**config.mk**
```make
export PLATFORM = asap7
export DESIGN_NAME = pipelined_dot_product_acc
export DESIGN_NICKNAME = d
export VERILOG_FILES = /design/src/rtl/dp_pkg.sv /design/src/rtl/dp_adder_tree.sv /design/src/rtl/pipelined_dot_product_acc.sv
export SDC_FILE = /design/constraint.sdc
export NUM_CORES = 2
export LEC_CHECK = 0
export ABC_AREA = 0
export BUFFER_PORTS_ARGS = -buffer_cell BUFx2_ASAP7_75t_R
export CAP_MARGIN = 20
export CORE_AREA = 2.5 2.5 36.8 37
export CORNER = TC
export CTS_CLUSTER_DIAMETER = 25
export CTS_CLUSTER_SIZE = 24
export DETAILED_ROUTE_END_ITERATION = 6
export DIE_AREA = 0 0 39.3 39.5
export GPL_TIMING_DRIVEN = 0
export PLACE_DENSITY = 0.91
export SLEW_MARGIN = 10
export SYNTH_ARGS = -nofsm -noshare
export SYNTH_HDL_FRONTEND = slang
export SYNTH_HIERARCHICAL = 1
export SYNTH_MINIMUM_KEEP_SIZE = 0
export SYNTH_SLANG_ARGS = --single-unit
```
**constraint.sdc**
```tcl
# times in ps, capacitances in fF
create_clock -name clk -period 845 [get_ports clk]
set_clock_uncertainty 15 [all_clocks]
set_input_delay 84.5 -clock clk [delete_from_list [all_inputs] [get_ports clk]]
set_output_delay 84.5 -clock clk [all_outputs]
set_load 1 [all_outputs]
```
**src/rtl/dp_pkg.sv**
```systemverilog
// Shared definitions for the streaming dot-product engine: width helper,
// default fixed-point widths and the controller state encoding.
package dp_pkg;

    // Ceiling log2; returns 0 for n <= 1.
    function automatic int clog2(input int n);
        int r;
        r = 0;
        while ((1 << r) < n) begin
            r++;
        end
        return r;
    endfunction

    localparam int DP_PIX_W    = 10;
    localparam int DP_WGT_W    = 19;
    localparam int DP_WGT_FRAC = 16;
    localparam int DP_OUT_W    = 26;

    // Weight code for 1.0 in the signed WGT_FRAC fixed-point format.
    localparam logic [DP_WGT_W-1:0] WGT_ONE = DP_WGT_W'(1 << DP_WGT_FRAC);

    typedef enum logic [1:0] {
        IDLE  = 2'd0,
        ACCUM = 2'd1,
        DRAIN = 2'd2,
        HOLD  = 2'd3
    } state_e;

endpackage

```
**src/rtl/dp_adder_tree.sv**
```systemverilog
// Registered binary adder tree. Each level halves the operand count and is
// followed by a register; a valid bit travels alongside the sums. With a
// single lane the tree collapses to a wire.
module dp_adder_tree
    import dp_pkg::*;
#(
    parameter int  LANES = 4,
    parameter int  IN_W  = 30,
    localparam int SUM_W = IN_W + clog2(LANES)
) (
    input  logic                    clk,
    input  logic                    rst,
    input  logic                    in_valid,
    input  logic [LANES*IN_W-1:0]   in_data,
    output logic                    out_valid,
    output logic signed [SUM_W-1:0] out_data
);

    localparam int LEVELS = clog2(LANES);
    localparam int NP     = 1 << LEVELS;

    logic signed [SUM_W-1:0] leaf [NP];

    // Sign-extend every lane to full tree width; pad up to a power of two with zeros.
    always_comb begin
        // NOTE: every element gets a default first so no path leaves it unassigned (no latch).
        for (int i = 0; i < NP; i++) begin
            leaf[i] = '0;
        end
        for (int i = 0; i < LANES; i++) begin
            leaf[i] = SUM_W'($signed(in_data[i*IN_W +: IN_W]));
        end
    end

    for (genvar k = 1; k <= LEVELS; k++) begin : g_lvl
        localparam int N = NP >> k;

        logic signed [SUM_W-1:0] prev [2*N];
        logic                    prev_valid;
        logic signed [SUM_W-1:0] sum_d [N];
        logic signed [SUM_W-1:0] sum_q [N];
        logic                    valid_q;

        if (k == 1) begin : g_from_leaf
            assign prev       = leaf;
            assign prev_valid = in_valid;
        end else begin : g_from_lvl
            assign prev       = g_lvl[k-1].sum_q;
            assign prev_valid = g_lvl[k-1].valid_q;
        end

        // Pairwise sum of the level below.
        always_comb begin
            for (int i = 0; i < N; i++) begin
                sum_d[i] = prev[2*i] + prev[2*i+1];
            end
        end

        // Level register; bubbles flow through as zero sums with valid low.
        always_ff @(posedge clk or posedge rst) begin
            if (rst) begin
                valid_q <= 1'b0;
                // NOTE: this is a handful of pipeline flops, not a RAM, so clearing it on reset is cheap and keeps a reset-aborted vector from leaking into the next one.
                for (int i = 0; i < N; i++) begin
                    sum_q[i] <= '0;
                end
            end else begin
                // NOTE: non-blocking so every level samples its neighbour's pre-edge value.
                valid_q <= prev_valid;
                sum_q   <= sum_d;
            end
        end
    end

    if (LEVELS == 0) begin : g_out_wire
        assign out_valid = in_valid;
        assign out_data  = leaf[0];
    end else begin : g_out_reg
        assign out_valid = g_lvl[LEVELS].valid_q;
        assign out_data  = g_lvl[LEVELS].sum_q[0];
    end

endmodule

```
**src/rtl/pipelined_dot_product_acc.sv**
```systemverilog
// Streaming fixed-point dot-product engine. Per beat, LANES unsigned pixels
// are multiplied by signed weights, reduced by a registered adder tree and
// accumulated at full precision until the in_last beat; the scaled and
// saturated result is then held until the consumer takes it.
module pipelined_dot_product_acc
    import dp_pkg::*;
#(
    parameter int  LANES     = 4,
    parameter int  PIX_W     = DP_PIX_W,
    parameter int  WGT_W     = DP_WGT_W,
    parameter int  WGT_FRAC  = DP_WGT_FRAC,
    parameter int  OUT_W     = DP_OUT_W,
    parameter int  OUT_SHIFT = 0,
    parameter int  MAX_BEATS = 256,
    localparam int BEAT_W    = clog2(MAX_BEATS + 1)
) (
    input  logic                    clk,
    input  logic                    rst,
    input  logic                    in_valid,
    output logic                    in_ready,
    input  logic [LANES*PIX_W-1:0]  in_pixels,
    input  logic [LANES*WGT_W-1:0]  in_weights,
    input  logic                    in_last,
    output logic                    out_valid,
    input  logic                    out_ready,
    output logic signed [OUT_W-1:0] out_data,
    output logic                    out_sat,
    output logic [BEAT_W-1:0]       out_beats
);

    localparam int PROD_W    = PIX_W + WGT_W + 1;
    localparam int TREE_LVLS = clog2(LANES);
    localparam int SUM_W     = PROD_W + TREE_LVLS;
    localparam int ACC_W     = SUM_W + clog2(MAX_BEATS);
    // Product register + tree levels + accumulator, then the output register.
    localparam int LAT       = TREE_LVLS + 2;
    localparam int CNT_W     = clog2(LAT);

    localparam logic [CNT_W-1:0]  CNT_LOAD = CNT_W'(LAT - 1);
    localparam logic [BEAT_W-1:0] BEAT_MAX = BEAT_W'(MAX_BEATS);

    logic                      accept;
    logic [LANES*PROD_W-1:0]   prod_d, prod_q;
    logic                      prod_valid_d, prod_valid_q;
    logic                      tree_valid;
    logic signed [SUM_W-1:0]   tree_sum;

    state_e                    state_d, state_q;
    logic [CNT_W-1:0]          cnt_d, cnt_q;
    logic signed [ACC_W-1:0]   acc_d, acc_q;
    logic [BEAT_W-1:0]         beats_d, beats_q;
    logic                      in_ready_d, in_ready_q;
    logic                      out_valid_d, out_valid_q;
    logic signed [OUT_W-1:0]   out_data_d, out_data_q;
    logic                      out_sat_d, out_sat_q;
    logic [BEAT_W-1:0]         out_beats_d, out_beats_q;

    logic signed [ACC_W-1:0]   shifted;
    logic signed [OUT_W-1:0]   sat_data;
    logic                      sat_flag;

    // Lane multipliers; a beat that is not accepted injects a zero bubble.
    always_comb begin
        accept       = in_valid && in_ready_q;
        prod_valid_d = accept;
        prod_d       = '0;
        for (int i = 0; i < LANES; i++) begin
            if (accept) begin
                prod_d[i*PROD_W +: PROD_W] =
                    PROD_W'($signed({1'b0, in_pixels[i*PIX_W +: PIX_W]}) *
                            $signed(in_weights[i*WGT_W +: WGT_W]));
            end
        end
    end

    // Product register feeding the adder tree.
    always_ff @(posedge clk or posedge rst) begin
        if (rst) begin
            prod_q       <= '0;
            prod_valid_q <= 1'b0;
        end else begin
            prod_q       <= prod_d;
            prod_valid_q <= prod_valid_d;
        end
    end

    dp_adder_tree #(
        .LANES (LANES),
        .IN_W  (PROD_W)
    ) u_tree (
        .clk       (clk),
        .rst       (rst),
        .in_valid  (prod_valid_q),
        .in_data   (prod_q),
        .out_valid (tree_valid),
        .out_data  (tree_sum)
    );

    // Floor-scale the accumulator and clip it into the signed OUT_W range.
    always_comb begin
        shifted = acc_q >>> OUT_SHIFT;
        if ((&shifted[ACC_W-1:OUT_W-1]) || !(|shifted[ACC_W-1:OUT_W-1])) begin
            sat_data = shifted[OUT_W-1:0];
            sat_flag = 1'b0;
        end else if (shifted[ACC_W-1]) begin
            sat_data = {1'b1, {(OUT_W-1){1'b0}}};
            sat_flag = 1'b1;
        end else begin
            sat_data = {1'b0, {(OUT_W-1){1'b1}}};
            sat_flag = 1'b1;
        end
    end

    // Controller next state: beat acceptance, drain countdown, result hand-off.
    always_comb begin
        state_d     = state_q;
        cnt_d       = cnt_q;
        acc_d       = acc_q;
        beats_d     = beats_q;
        out_valid_d = out_valid_q;
        out_data_d  = out_data_q;
        out_sat_d   = out_sat_q;
        out_beats_d = out_beats_q;

        if (tree_valid) begin
            acc_d = acc_q + ACC_W'(tree_sum);
        end
        if (accept && (beats_q != BEAT_MAX)) begin
            beats_d = beats_q + 1'b1;
        end

        case (state_q)
            IDLE, ACCUM: begin
                if (accept) begin
                    if (in_last) begin
                        state_d = DRAIN;
                        cnt_d   = CNT_LOAD;
                    end else begin
                        state_d = ACCUM;
                    end
                end
            end
            DRAIN: begin
                // The last beat's sum is in acc_q once the countdown expires.
                if (cnt_q == '0) begin
                    state_d     = HOLD;
                    out_valid_d = 1'b1;
                    out_data_d  = sat_data;
                    out_sat_d   = sat_flag;
                    out_beats_d = beats_q;
                end else begin
                    cnt_d = cnt_q - 1'b1;
                end
            end
            HOLD: begin
                if (out_ready) begin
                    state_d     = IDLE;
                    out_valid_d = 1'b0;
                    acc_d       = '0;
                    beats_d     = '0;
                end
            end
            default: state_d = IDLE;
        endcase

        in_ready_d = (state_d == IDLE) || (state_d == ACCUM);
    end

    // Controller, accumulator and registered outputs.
    always_ff @(posedge clk or posedge rst) begin
        if (rst) begin
            state_q     <= IDLE;
            cnt_q       <= '0;
            acc_q       <= '0;
            beats_q     <= '0;
            in_ready_q  <= 1'b0;
            out_valid_q <= 1'b0;
            out_data_q  <= '0;
            out_sat_q   <= 1'b0;
            out_beats_q <= '0;
        end else begin
            state_q     <= state_d;
            cnt_q       <= cnt_d;
            acc_q       <= acc_d;
            beats_q     <= beats_d;
            in_ready_q  <= in_ready_d;
            out_valid_q <= out_valid_d;
            out_data_q  <= out_data_d;
            out_sat_q   <= out_sat_d;
            out_beats_q <= out_beats_d;
        end
    end

    assign in_ready  = in_ready_q;
    assign out_valid = out_valid_q;
    assign out_data  = out_data_q;
    assign out_sat   = out_sat_q;
    assign out_beats = out_beats_q;

endmodule

```
==> results by group <==
Placement
  – Post-detail-place hpwl: 11,300 µm
  – Worst slack, placed: -113 ps
  – IO buf count: 152
  – Last weighted congestion value of the routability-driven placer: 0.617

Final layout
  – Number of nets in the finished design: 6,968
  – Filler cell count in the final layout: 5,003
  – Area growth from synthesis to final layout: 6.77%
  – Final antenna diode count: 0
  – Proportion of layout cells with a drive suffix above 1: 41.4%

CTS
  – Source-to-sink clock delay at the later pin of the worst-skew pair: 90 ps
  – CTS tree: built
  – Sinks on Clock Net: 308
  – Number of buffers created by CTS: 16
  – Max Root-Sink Buffers: 3
  – Clk Tree Root Cell: BUFx8_ASAP7_75t_R
  – Maximum level of the CTS H-tree: 1
  – Clock-pin slew on the worst setup and hold paths: 17 ps

Power
  – Total power: 6700 µW
  – Peak supply drop: 0.00572 V
  – Switch Pwr: 2980 µW
  – Part of the power in combinational logic: 84.8%
  – Clock share of power: 3.9%
  – Cell-internal power: 3730 µW
  – Net Sw Frac: 44.4%
  – Static Leakage: 0.513 µW
  – Power density normalized to cell area: 9270 nW/µm²
  – Sequential Power Share: 11.3%

Detailed routing
  – Routed vias: 45,400
  – Detailed-routed wire length on M3: 7070 µm
  – Remaining antenna violation count after routing: 0
  – Routed length on M4: 1600 µm
  – First-iteration detailed-routing DRC count: 1,026
  – Drt drc: 0
  – Overall routed net length: 12,900 µm
  – Via density: 6.96
  – Routed M2 length: 3900 µm
  – Total iterations of the first detailed-routing run: 5
  – Average wire per cell in the routed design: 1.98 µm

Worst setup path
  – Worst-path cell with the longest stage delay: FAx1_ASAP7_75t_R
  – Most numerous cell on the critical path: FAx1_ASAP7_75t_R
  – Nature of the critical path endpoint: flop
  – Crit Path Max Fanout: 10
  – CP peak stage delay: 60 ps
  – Required time at the endpoint of the critical path: 896 ps
  – Sort of element at the start of the critical path: primary input
  – Critical path start-end classification: in2reg
  – Data arrival time of the critical path: 880 ps

STA
  – Worst-case setup margin in the final layout: 15.9 ps
  – Highest Clock Rate: 1210 MHz
  – Number of setup violations in the final report: 0
  – Tmin final: 829 ps
  – Final hold vios: 0
  – Final critical-path share of the clock period: 98.1%
  – Normalized max-slew margin: 45.3%
  – Max Transition Viols Final: 0
  – Worst-Margin Slew: 175 ps

Logic synthesis
  – Mean area per synthesized cell: 0.119 µm²
  – Synth Instances: 5,692
  – Dominant cell type by area after synthesis: FAx1_ASAP7_75t_R
  – Share of Yosys cell area claimed by the top area cell type: 19.3%
  – Proportion of synthesized chip area in sequential cells: 17.2%
  – Top_reg_cell synth: DFFASRHQNx1_ASAP7_75t_R
  – Unique masters post-synth: 52
  – Post-synthesis register bit count: 308
  – Cell Area, Synth: 677 µm²
  – Warnings from Yosys: 33
  – Leading cell types by total area after synthesis: FAx1_ASAP7_75t_R 19%, DFFASRHQNx1_ASAP7_75t_R 17%, AND2x2_ASAP7_75t_R 12%
  – Share of synthesized registers carrying an async set or reset: 100%

Floorplan
  – Num rows: 127
  – Total Die Area: 1550 µm²
  – Overall die height: 39.5 µm
  – Top-level I/O count: 159
  – Initial Utilization: 57.7%
  – Core region area: 1170 µm²
  – Horizontal die dimension: 39.3 µm

GRT
  – Wire length of the first global-routing pass: 21,300 µm
  – Number of global-route vias before repair: 44,500
  – Maximum number of pins on one net before global-route repair: 56
  – Total GRT Usage: 10.1%
  – Grt total ovfl: 0

Run
  – Max capacitance violation total: 0

Hold path
  – Class of the tightest hold or removal check: in2reg

Status
  – Run status: finished, final reports clean
-- timing repair --
action,in CTS,in global routing
gates cloned,0,0
hold buffers,1,0
endpoints found under the setup margin,6,15
pin swaps,8,33
endpoints found under the hold margin,9,0
resized for setup,0,14
setup buffers,15,26
-- cells in the final DEF, fill, tap and decap left out, types with 20 or more instances in the layout --
cell / instances
AO221x1_ASAP7_75t_R: 20
OR3x1_ASAP7_75t_R: 72
AND4x1_ASAP7_75t_R: 43
DFFASRHQNx1_ASAP7_75t_R: 308
OR2x2_ASAP7_75t_R: 104
AOI211x1_ASAP7_75t_R: 32
AND3x1_ASAP7_75t_R: 183
NAND2x1_ASAP7_75t_R: 263
OA211x2_ASAP7_75t_R: 66
XOR2x2_ASAP7_75t_R: 249
AOI21x1_ASAP7_75t_R: 46
BUFx3_ASAP7_75t_R: 50
AND2x2_ASAP7_75t_R: 926
FAx1_ASAP7_75t_R: 640
OA21x2_ASAP7_75t_R: 137
BUFx2_ASAP7_75t_R: 340
INVx1_ASAP7_75t_R: 1336
OAI21x1_ASAP7_75t_R: 47
AO21x1_ASAP7_75t_R: 169
NOR2x1_ASAP7_75t_R: 71
TIEHIx1_ASAP7_75t_R: 308
MAJx2_ASAP7_75t_R: 217
XNOR2x2_ASAP7_75t_R: 368
-- path summary, 6_finish.rpt --
kind | from | end | slack (ps) | cells past startpoint
min | in_valid | prod_q[64] | 6 | 2
min reg2reg | u_tree/g_lvl[1].valid_q | u_tree/out_valid | 24 | 1
max reg2reg | u_tree/out_data[0] | acc_q[32] | 285 | 16
max | in_pixels[33] | prod_q[119] | 16 | 25
min in group asynchronous | rst | u_tree/out_data[13] | 11 | 3
max in group asynchronous | rst | prod_q[2] | 635 | 5
-- flip-flops by register name (all words and copies together) (netlist names), 2 cells and up --
name                flops
acc_q                  40
beats_q                 9
cnt_q                   2
out_beats               9
out_data               26
prod_q                120
state_q                 2
u_tree/g_lvl.sum_q     62
u_tree/out_data        32
-- power groups by stage --
stage	sequential (µW)	combinational (µW)	clock, µW
global placement	764	5450	0
global route	764	5930	275
detailed placement	764	5540	0
finish	755	5680	263
floorplan	738	5050	0
CTS	755	5600	263
-- kinds of logic after synthesis --
group	synth area share, %
DFF	17.2
AOI/OAI and AO/OA	10.5
buffers and inverters	11.2
other	0.0129
xor gates and xnor gates	15.0
adders and majority gates	23.5
and+or+nand+nor	22.6
-- synthesized netlist by cell type, types with 8 or more instances --
| library cell | number |
|---|---|
| OA22x2_ASAP7_75t_R | 16 |
| AND4x1_ASAP7_75t_R | 43 |
| OR4x1_ASAP7_75t_R | 8 |
| NAND3x1_ASAP7_75t_R | 11 |
| AND5x1_ASAP7_75t_R | 10 |
| XOR2x2_ASAP7_75t_R | 249 |
| BUFx2_ASAP7_75t_R | 221 |
| OAI21x1_ASAP7_75t_R | 47 |
| AO22x1_ASAP7_75t_R | 15 |
| XNOR2x1_ASAP7_75t_R | 12 |
| AOI21x1_ASAP7_75t_R | 46 |
| OA21x2_ASAP7_75t_R | 137 |
| AOI211x1_ASAP7_75t_R | 32 |
| INVx1_ASAP7_75t_R | 1338 |
| AND2x2_ASAP7_75t_R | 928 |
| MAJx2_ASAP7_75t_R | 217 |
| NAND2x1_ASAP7_75t_R | 263 |
| OR2x2_ASAP7_75t_R | 104 |
| AO21x1_ASAP7_75t_R | 169 |
| AND3x1_ASAP7_75t_R | 183 |
| NOR2x1_ASAP7_75t_R | 71 |
| DFFASRHQNx1_ASAP7_75t_R | 308 |
| OR3x1_ASAP7_75t_R | 72 |
| AO32x1_ASAP7_75t_R | 12 |
| AO221x1_ASAP7_75t_R | 20 |
| OA222x2_ASAP7_75t_R | 10 |
| XNOR2x2_ASAP7_75t_R | 367 |
| OA211x2_ASAP7_75t_R | 66 |
| FAx1_ASAP7_75t_R | 640 |
| OA31x2_ASAP7_75t_R | 13 |
-- area by class of cell --
class	count	area [µm²]	area share, %
clock inverters	1	0.0729	0.0101
plain buffers	217	17.4	2.41
clock buffers	17	5.02	0.694
inverters	1343	58.9	8.15
multi-input cells	3813	485	67.1
flip-flops and latches	308	117	16.1
well taps	318	9.27	1.28
repair buffers	200	17.2	2.38
tie cells	308	13.5	1.86
-- worst max-delay path, delay by kind of cell --
kind / cells / cell delay (ps)
xor+xnor: 2 / 55
simple gates: 4 / 106
buf+inv: 8 / 196
fa+ha+maj: 6 / 257
compound gates: 5 / 172
-- routing by layer --
metal | vias to the layer above | GRT usage (%) | part of all wire (%)
M1 | 16500 | - | -
M2 | 25700 | 22.0 | 30
M3 | 3032 | 22.8 | 55
M4 | 215 | 2.19 | 12
M5 | 4 | 1.64 | 2.9
M6 | 0 | 0 | 0
M7 | - | 0 | 0
-- per-stage QoR --
stage                     hold slack (ps)  instance area, µm²  instances  util, %  TNS, ps
after floorplan                      31.6                 692       5998        -    -1.25
after global routing                0.864                 723       6525     61.6    -7.40
after CTS                            1.48                 721       6508     61.4        0
final                                5.96                 723       6525     61.6        0
after global placement               32.6                 712       6468     60.7    -1958
after detailed placement             32.7                 715       6474     60.9    -2248
No activity file was read; power rests on OpenSTA's default activity.
